$ cat src/rtl/eth_tx_frame_arb.sv
// Two-source, frame-granular round-robin arbiter for an Ethernet header +
// payload AXI stream. A grant covers one whole frame, from the header
// handshake through the payload tlast beat, so payload never interleaves.
// Granted frames are counted per source, and the current grant is exposed.
module eth_tx_frame_arb #(
    parameter int DATA_WIDTH  = 8,
    parameter int COUNT_WIDTH = 16
) (
    input  logic                   clk,
    input  logic                   rst,

    input  logic                   s0_eth_hdr_valid,
    output logic                   s0_eth_hdr_ready,
    input  logic [47:0]            s0_eth_dest_mac,
    input  logic [47:0]            s0_eth_src_mac,
    input  logic [15:0]            s0_eth_type,
    input  logic [DATA_WIDTH-1:0]  s0_eth_payload_axis_tdata,
    input  logic                   s0_eth_payload_axis_tvalid,
    output logic                   s0_eth_payload_axis_tready,
    input  logic                   s0_eth_payload_axis_tlast,
    input  logic                   s0_eth_payload_axis_tuser,

    input  logic                   s1_eth_hdr_valid,
    output logic                   s1_eth_hdr_ready,
    input  logic [47:0]            s1_eth_dest_mac,
    input  logic [47:0]            s1_eth_src_mac,
    input  logic [15:0]            s1_eth_type,
    input  logic [DATA_WIDTH-1:0]  s1_eth_payload_axis_tdata,
    input  logic                   s1_eth_payload_axis_tvalid,
    output logic                   s1_eth_payload_axis_tready,
    input  logic                   s1_eth_payload_axis_tlast,
    input  logic                   s1_eth_payload_axis_tuser,

    output logic                   m_eth_hdr_valid,
    input  logic                   m_eth_hdr_ready,
    output logic [47:0]            m_eth_dest_mac,
    output logic [47:0]            m_eth_src_mac,
    output logic [15:0]            m_eth_type,
    output logic [DATA_WIDTH-1:0]  m_eth_payload_axis_tdata,
    output logic                   m_eth_payload_axis_tvalid,
    input  logic                   m_eth_payload_axis_tready,
    output logic                   m_eth_payload_axis_tlast,
    output logic                   m_eth_payload_axis_tuser,

    output logic                   grant,
    output logic                   busy,
    output logic [COUNT_WIDTH-1:0] frame_count0,
    output logic [COUNT_WIDTH-1:0] frame_count1
);

    typedef enum logic [1:0] {IDLE, HDR, PAYLOAD} state_t;

    state_t state;
    state_t state_next;
    logic   grant_next;
    logic   last_grant;
    logic   frame_done;

    assign busy = (state != IDLE);

    // State register.
    always_ff @(posedge clk) begin
        if (rst) begin
            state <= IDLE;
        end else begin
            state <= state_next;
        end
    end

    // Grant, round-robin history and per-source frame counters.
    always_ff @(posedge clk) begin
        if (rst) begin
            grant        <= 1'b0;
            last_grant   <= 1'b1;
            frame_count0 <= '0;
            frame_count1 <= '0;
        end else begin
            grant <= grant_next;
            if (frame_done) begin
                last_grant <= grant;
                if (grant) begin
                    frame_count1 <= frame_count1 + COUNT_WIDTH'(1);
                end else begin
                    frame_count0 <= frame_count0 + COUNT_WIDTH'(1);
                end
            end
        end
    end

    // Next-state, arbitration and the combinational header/payload muxes.
    always_comb begin
        state_next                 = state;
        grant_next                 = grant;
        frame_done                 = 1'b0;
        s0_eth_hdr_ready           = 1'b0;
        s1_eth_hdr_ready           = 1'b0;
        s0_eth_payload_axis_tready = 1'b0;
        s1_eth_payload_axis_tready = 1'b0;
        m_eth_hdr_valid            = 1'b0;
        m_eth_payload_axis_tvalid  = 1'b0;
        m_eth_dest_mac             = grant ? s1_eth_dest_mac : s0_eth_dest_mac;
        m_eth_src_mac              = grant ? s1_eth_src_mac : s0_eth_src_mac;
        m_eth_type                 = grant ? s1_eth_type : s0_eth_type;
        m_eth_payload_axis_tdata   = grant ? s1_eth_payload_axis_tdata : s0_eth_payload_axis_tdata;
        m_eth_payload_axis_tlast   = grant ? s1_eth_payload_axis_tlast : s0_eth_payload_axis_tlast;
        m_eth_payload_axis_tuser   = grant ? s1_eth_payload_axis_tuser : s0_eth_payload_axis_tuser;

        unique case (state)
            IDLE: begin
                if (s0_eth_hdr_valid || s1_eth_hdr_valid) begin
                    state_next = HDR;
                    if (s0_eth_hdr_valid && s1_eth_hdr_valid) begin
                        grant_next = ~last_grant;
                    end else begin
                        grant_next = s1_eth_hdr_valid;
                    end
                end
            end
            HDR: begin
                m_eth_hdr_valid = grant ? s1_eth_hdr_valid : s0_eth_hdr_valid;
                if (grant) begin
                    s1_eth_hdr_ready = m_eth_hdr_ready;
                end else begin
                    s0_eth_hdr_ready = m_eth_hdr_ready;
                end
                if (m_eth_hdr_valid && m_eth_hdr_ready) begin
                    state_next = PAYLOAD;
                end
            end
            PAYLOAD: begin
                m_eth_payload_axis_tvalid = grant ? s1_eth_payload_axis_tvalid
                                                  : s0_eth_payload_axis_tvalid;
                if (grant) begin
                    s1_eth_payload_axis_tready = m_eth_payload_axis_tready;
                end else begin
                    s0_eth_payload_axis_tready = m_eth_payload_axis_tready;
                end
                if (m_eth_payload_axis_tvalid && m_eth_payload_axis_tready &&
                    m_eth_payload_axis_tlast) begin
                    frame_done = 1'b1;
                    state_next = IDLE;
                end
            end
            default: state_next = IDLE;
        endcase

        // Synchronous reset still silences every handshake in the reset cycle.
        if (rst) begin
            s0_eth_hdr_ready           = 1'b0;
            s1_eth_hdr_ready           = 1'b0;
            s0_eth_payload_axis_tready = 1'b0;
            s1_eth_payload_axis_tready = 1'b0;
            m_eth_hdr_valid            = 1'b0;
            m_eth_payload_axis_tvalid  = 1'b0;
            frame_done                 = 1'b0;
        end
    end

endmodule

$ cat config.mk
export PLATFORM = ihp-sg13g2
export DESIGN_NAME = eth_tx_frame_arb
export DESIGN_NICKNAME = d
export VERILOG_FILES = /design/src/rtl/eth_tx_frame_arb.sv
export SDC_FILE = /design/constraint.sdc
export NUM_CORES = 1
export LEC_CHECK = 0
export BUFFER_PORTS_ARGS = -buffer_cell sg13g2_buf_2
export CORE_MARGIN = 22
export CORE_UTILIZATION = 42
export CTS_CLUSTER_DIAMETER = 80
export CTS_CLUSTER_SIZE = 8
export DETAILED_ROUTE_END_ITERATION = 7
export PLACE_DENSITY = 0.9
export SLEW_MARGIN = 30
export SYNTH_ARGS = -nofsm -noshare
export SYNTH_HDL_FRONTEND = slang
export SYNTH_SLANG_ARGS = --single-unit
$ cat constraint.sdc
create_clock -name clk -period 3 [get_ports clk]
set_input_delay 0.3 -clock clk [delete_from_list [all_inputs] [get_ports clk]]
set_output_delay 0.3 -clock clk [all_outputs]
set_load 0.02 [all_outputs]
==> impl_metrics.ini, run 1 <==
[clocking]
cts_hold_buf = 0
clk_latency_ps = 220
root_buffer = buf_4
cts_setup_buffers = 0
clkSinkCount = 36
cts.htree.levels = 3
cts-buffers-inserted = 9
clock_path_buffers = 2
cts_tree = done
clkTransAtPathRegs_ps = 40
cts_resized = 0

[finish]
num-fill-cells = 701
nets = 1083
syn_to_final_growth_pct = 65.14
seq_area_um2 = 1764
layout-drive-gt1-share_pct = 51.98
num_antenna_cells = 0
multiInputGateArea_um2 = 4035

[critical_path]
cp-start-kind = flop
critical_path_class = reg2out
path_max_fanout = 8
crit_buf_inv = 6
slowest_stage = dfrbpq_1
arrival_ps = 1760
cp_cell_sequence = buf_2 > buf_1 > buf_1 > buf_1 > buf_1 > mux2_1 > buf_2
required_ps = 2700
endpoint_kind = output port
cpLargestDelayFamily = buffers and inverters
cp_common_cell = buf_1
slowest_delay_ps = 260

[sta]
worst_slew_pin_slew_ps = 569.6
setup_viol = 0
period_share_pct = 68.71
slew_violations = 0
hold_viol_final = 0
final.min_clock_period_ps = 2061
rsz0062_at_grt = false
timing.slew.headroom_pct = 77.28
fmax_mhz = 485.2
clock_skew_ps = 3.846
setup_ws_ps = 938.8
tns_ps = 0
drv_fanout = 0

[power_and_ir_drop]
seq_power_share_pct = 47.4
combPwrFrac_pct = 36.1
p_total_uw = 1374
switching_power_uw = 358.5
power_frac_clock_pct = 16.4
peakVddDrop_v = 0.002553
leakagePower_uw = 0.3577
power.density_nw_per_um2 = 133.6
p_int_uw = 1015
switching_share_pct = 26.09

[placed_design]
routabilityCongestion = 0.8236
dp_slack_ps = 1201
hpwlAfterDp_mm = 29.75
port_buffers = 413

[floorplan]
start_util_pct = 42.42
chipWidth_um = 165.8
dieArea_um2 = 27490
core_um2 = 14690
dieHeight_um = 165.8
rows = 32
ios = 414
num_tap_cells = 0

[global_routing]
grt_max_degree = 9
grt_pass1_wl_mm = 42.95
overflow = 0
antenna_found_initial = 0
grt_usage_pct = 15.01
first_global_vias = 4389

[detailed_routing]
drtIter0Drc = 284
wirelength_mm = 32.29
vias_per_cell = 5.552
via_count = 4625
drc = 0
drt_pass1_iterations = 4
ant_nets = 0
wl_per_cell_um = 38.76

[logic_synthesis]
yosysTopAreaCell = mux2_1
synth_seq_area_share_pct = 28.31
synth_seq_cells = 36
post_synth.cell_area_avg_um2 = 16.84
synthTopCellsByArea = mux2_1, dfrbpq_1, nor2_1, nor4_2, buf_1
synth_top_cell_area_share_pct = 40.19
synth_cells = 370
synth-warning-count = 1
netlist_area_um2 = 6231
ys_types = 30
synth_ff_type = dfrbpq_1
synth.most_common_cell = mux2_1
yosys-top-cells-count = mux2_1, dfrbpq_1, nor2_1

[min_path]
hp-class = in2reg

[outcome]
status = complete, no violations

[run]
maxCapViolCount = 0
-- tightest hold or removal path: cells and delay by family --
family / cells / cell delay [ps]
AND/OR/NAND/NOR: 1 / 30
AO/OA/AOI/OAI: 1 / 60
buffers and inverters: 1 / 70
-- per-stage QoR --
| stage | cells | hold slack, ps | utilization (%) | instance area [um^2] |
|---|---|---|---|---|
| 2_1_floorplan | 405 | 276.4 | - | 6485 |
| 3_3_place_gp | 820 | 292.1 | 69.01 | 10140 |
| 3_5_place_dp | 820 | 307.3 | 69.01 | 10140 |
| 4_1_cts | 833 | 262.4 | 70.05 | 10290 |
| 5_1_grt | 833 | 262.7 | 70.05 | 10290 |
| 6_report | 833 | 280.7 | 70.05 | 10290 |
-- registers in the layout, indices dropped and copies added (netlist names) --
register and flops:
frame_count0 16, grant 1, frame_count1 16, state 2, last_grant 1
-- cells by family after synthesis --
group | synth area share (%)
and+or+nand+nor | 19.19
muxes | 40.19
buffers and inverters | 6.814
xor gates and xnor gates | 1.398
other | 0.1165
DFF | 28.31
AOI/OAI and AO/OA | 3.990
-- final cells by class --
cell class                      instances  area share [%]
Timing Repair Buffer                  447           38.83
Multi-Input combinational cell        286           39.22
Tie cell                               36           2.539
Clock buffer                            9           1.270
Clock inverter                          4          0.2116
Inverter                               15          0.7935
Sequential cell                        36           17.14
-- power groups by stage --
stage	Sequential (uW)	Combinational [uW]	Clock [uW]
4_1_cts	652	490	233
3_3_place_gp	659	476	0
6_report	652	496	226
5_1_grt	652	517	248
3_5_place_dp	660	489	0
2_1_floorplan	659	239	0
-- per-layer routing --
metal   part of all wire [%]  wire length, um  up-vias  track usage [%]
Metal4                   6.4             2058       10            2.003
Metal2                    50            16100     2155            36.92
Metal3                    43            13920      222            22.74
Metal1                     -                -     2238                -
Metal5                  0.65              211        -           0.2523
-- worst paths after layout --
check | startpoint | endpoint | slack (ps) | cells past startpoint
worst max-delay path | grant | m_eth_dest_mac[47] | 940 | 7
worst min-delay path | s1_eth_hdr_valid | grant | 280 | 3
worst max register to register | frame_count1[3] | frame_count1[13] | 1520 | 4
worst min register to register | state[1] | state[0] | 330 | 1
-- placed cells by master, fill, tap and decap left out, types with 4 or more instances in the layout --
cell type,n
nand4_1,7
or4_1,6
nor4_2,7
buf_1,33
dfrbpq_1,36
nor3_1,10
buf_4,9
inv_1,19
nor2_1,29
xnor2_1,6
or3_1,10
a21oi_1,14
o21ai_1,12
nor2b_1,11
buf_2,414
nand2_1,12
tiehi,36
mux2_1,138
nand3_1,4
Note: power is estimated with default switching activity, not from simulation.
==> inputs of run 2 (changes only) <==
--- a/config.mk
+++ b/config.mk
@@ -7,11 +7,11 @@
 export LEC_CHECK = 0
 export BUFFER_PORTS_ARGS = -buffer_cell sg13g2_buf_2
 export CORE_MARGIN = 22
-export CORE_UTILIZATION = 42
+export CORE_UTILIZATION = 35
 export CTS_CLUSTER_DIAMETER = 80
 export CTS_CLUSTER_SIZE = 8
 export DETAILED_ROUTE_END_ITERATION = 7
-export PLACE_DENSITY = 0.9
+export PLACE_DENSITY = 0.8
 export SLEW_MARGIN = 30
 export SYNTH_ARGS = -nofsm -noshare
 export SYNTH_HDL_FRONTEND = slang
==> constraint.sdc (replaced) <==
create_clock -name clk -period 1.7 [get_ports clk]
set_input_delay 0.17 -clock clk [delete_from_list [all_inputs] [get_ports clk]]
set_output_delay 0.17 -clock clk [all_outputs]
set_load 0.02 [all_outputs]
==> impl_metrics.ini, run 2 (synthesis results as in run 1) <==
[global_routing]
grt_max_degree = 9
grt_pass1_wl_mm = 41.31
first_global_vias = 4372
grt_usage_pct = 12.89
overflow = 0
antenna_found_initial = 0

[sta]
drv_fanout = 0
setup_viol = 0
tns_ps = 0
hold_viol_final = 0
rsz0062_at_grt = false
final.min_clock_period_ps = 1570
timing.slew.headroom_pct = 88.84
slew_violations = 0
clock_skew_ps = 4.715
setup_ws_ps = 129.6
worst_slew_pin_slew_ps = 279.8
period_share_pct = 92.38
fmax_mhz = 636.8

[detailed_routing]
drtIter0Drc = 188
metal3_length_mm = 14.52
wl_metal2_mm = 14.75
drc = 0
drt_pass1_iterations = 4
wirelength_mm = 31.88
via_count = 4412
wl_metal4_mm = 2.296
vias_per_cell = 5.271
ant_nets = 0
wl_per_cell_um = 38.09

[power_and_ir_drop]
peakVddDrop_v = 0.002757
p_int_uw = 1795
p_total_uw = 2424
power.density_nw_per_um2 = 234.5
switching_power_uw = 627.8
power_frac_clock_pct = 16.8
leakagePower_uw = 0.5171
switching_share_pct = 25.91
combPwrFrac_pct = 35.8
seq_power_share_pct = 47.4

[placed_design]
routabilityCongestion = 0.8017
dp_slack_ps = 224.6
hpwlAfterDp_mm = 29.29
port_buffers = 413
place_inst = 824

[critical_path]
r2r-end = frame_count0[9]
r2r_start = grant
cp-start-kind = flop
path_max_fanout = 8
required_ps = 1530
r2r_slack_ps = 360
arrival_ps = 1400
endpoint_kind = output port
r2r_cells = 5
critical_path_class = reg2out

[clocking]
cts_setup_buffers = 0
root_buffer = buf_4
clock_path_buffers = 2
clkSinkCount = 36
cts-buffers-inserted = 9
cts_hold_buf = 0
clkTransAtPathRegs_ps = 40
cts.htree.levels = 3
cts_tree = done
clk_latency_ps = 230

[floorplan]
core_um2 = 17590
rows = 35
dieArea_um2 = 31480
dieHeight_um = 177.4
chipWidth_um = 177.4
num_tap_cells = 0
ios = 414
start_util_pct = 35.42

[finish]
final_cell_mix = buf_2, mux2_1, dfrbpq_1, tiehi, nor2_1
layout-drive-gt1-share_pct = 52.81
num_antenna_cells = 0
final_util_pct = 58.75
final_common_cell = buf_2
syn_to_final_growth_pct = 65.87
fin_cells = 837
reg.largest.list = frame_count0 (16), frame_count1 (16), state (2)
nets = 1087

[min_path]
worstHoldPathCells = 2
hp-start = rst
hp-class = in2reg
hold_end = frame_count0[4]

[outcome]
status = complete, no violations

[run]
maxCapViolCount = 0
[run 2: power by group through the flow]
| stage | Sequential (uW) | Combinational, uW | Clock (uW) |
|---|---|---|---|
| 2_1_floorplan | 1160 | 421 | 0 |
| 3_3_place_gp | 1160 | 848 | 0 |
| 3_5_place_dp | 1160 | 857 | 0 |
| 4_1_cts | 1150 | 860 | 418 |
| 5_1_grt | 1150 | 912 | 456 |
| 6_report | 1150 | 867 | 407 |
[run 2: worst max path at each step]
stage	start	endpoint	slack, ps
after floorplan	grant	frame_count0[11]	490
after global placement	grant	m_eth_src_mac[19]	270
after detailed placement	grant	m_eth_src_mac[19]	220
after CTS	grant	m_eth_src_mac[19]	40
after global routing	grant	m_eth_src_mac[19]	10
final	grant	m_eth_src_mac[19]	130
[run 2: area by class of cell]
type | count | area, um^2
fill | 1015 | 7256
timing repair buffer | 451 | 4041
multi-input combinational | 286 | 4035
sequential | 36 | 1764
tie | 36 | 261.3
clock buffer | 9 | 130.6
inverter | 15 | 81.65
clock inverter | 4 | 21.77
[run 2: timing repair]
action / 4_1_cts / 5_1_grt
resized for setup: 1 / 5
pin swaps: 0 / 0
gates cloned: 0 / 0
endpoints found under the setup margin: 1 / 28
[run 2: critical path, cell delays in order (launching register included)]
cell and delay (ps):
dfrbpq_1 240, buf_1 140, buf_2 160, buf_2 160, buf_2 160, mux2_1 200
buf_2 110
[run 2: layer usage]
layer,GRT usage (%),part of all wire [%],vias up
Metal5,0.4507,0.98,-
Metal4,1.980,7.2,10
Metal3,20.09,46,165
Metal2,30.43,46,1992
Metal1,-,-,2245
[run 2: stage by stage]
step / hold WS, ps / area (um^2)
global placement: 289.5 / 10170
finish: 99.81 / 10330
detailed placement: 295.8 / 10170
CTS: 85.47 / 10330
floorplan: 275.8 / 6485
global route: 73.99 / 10330
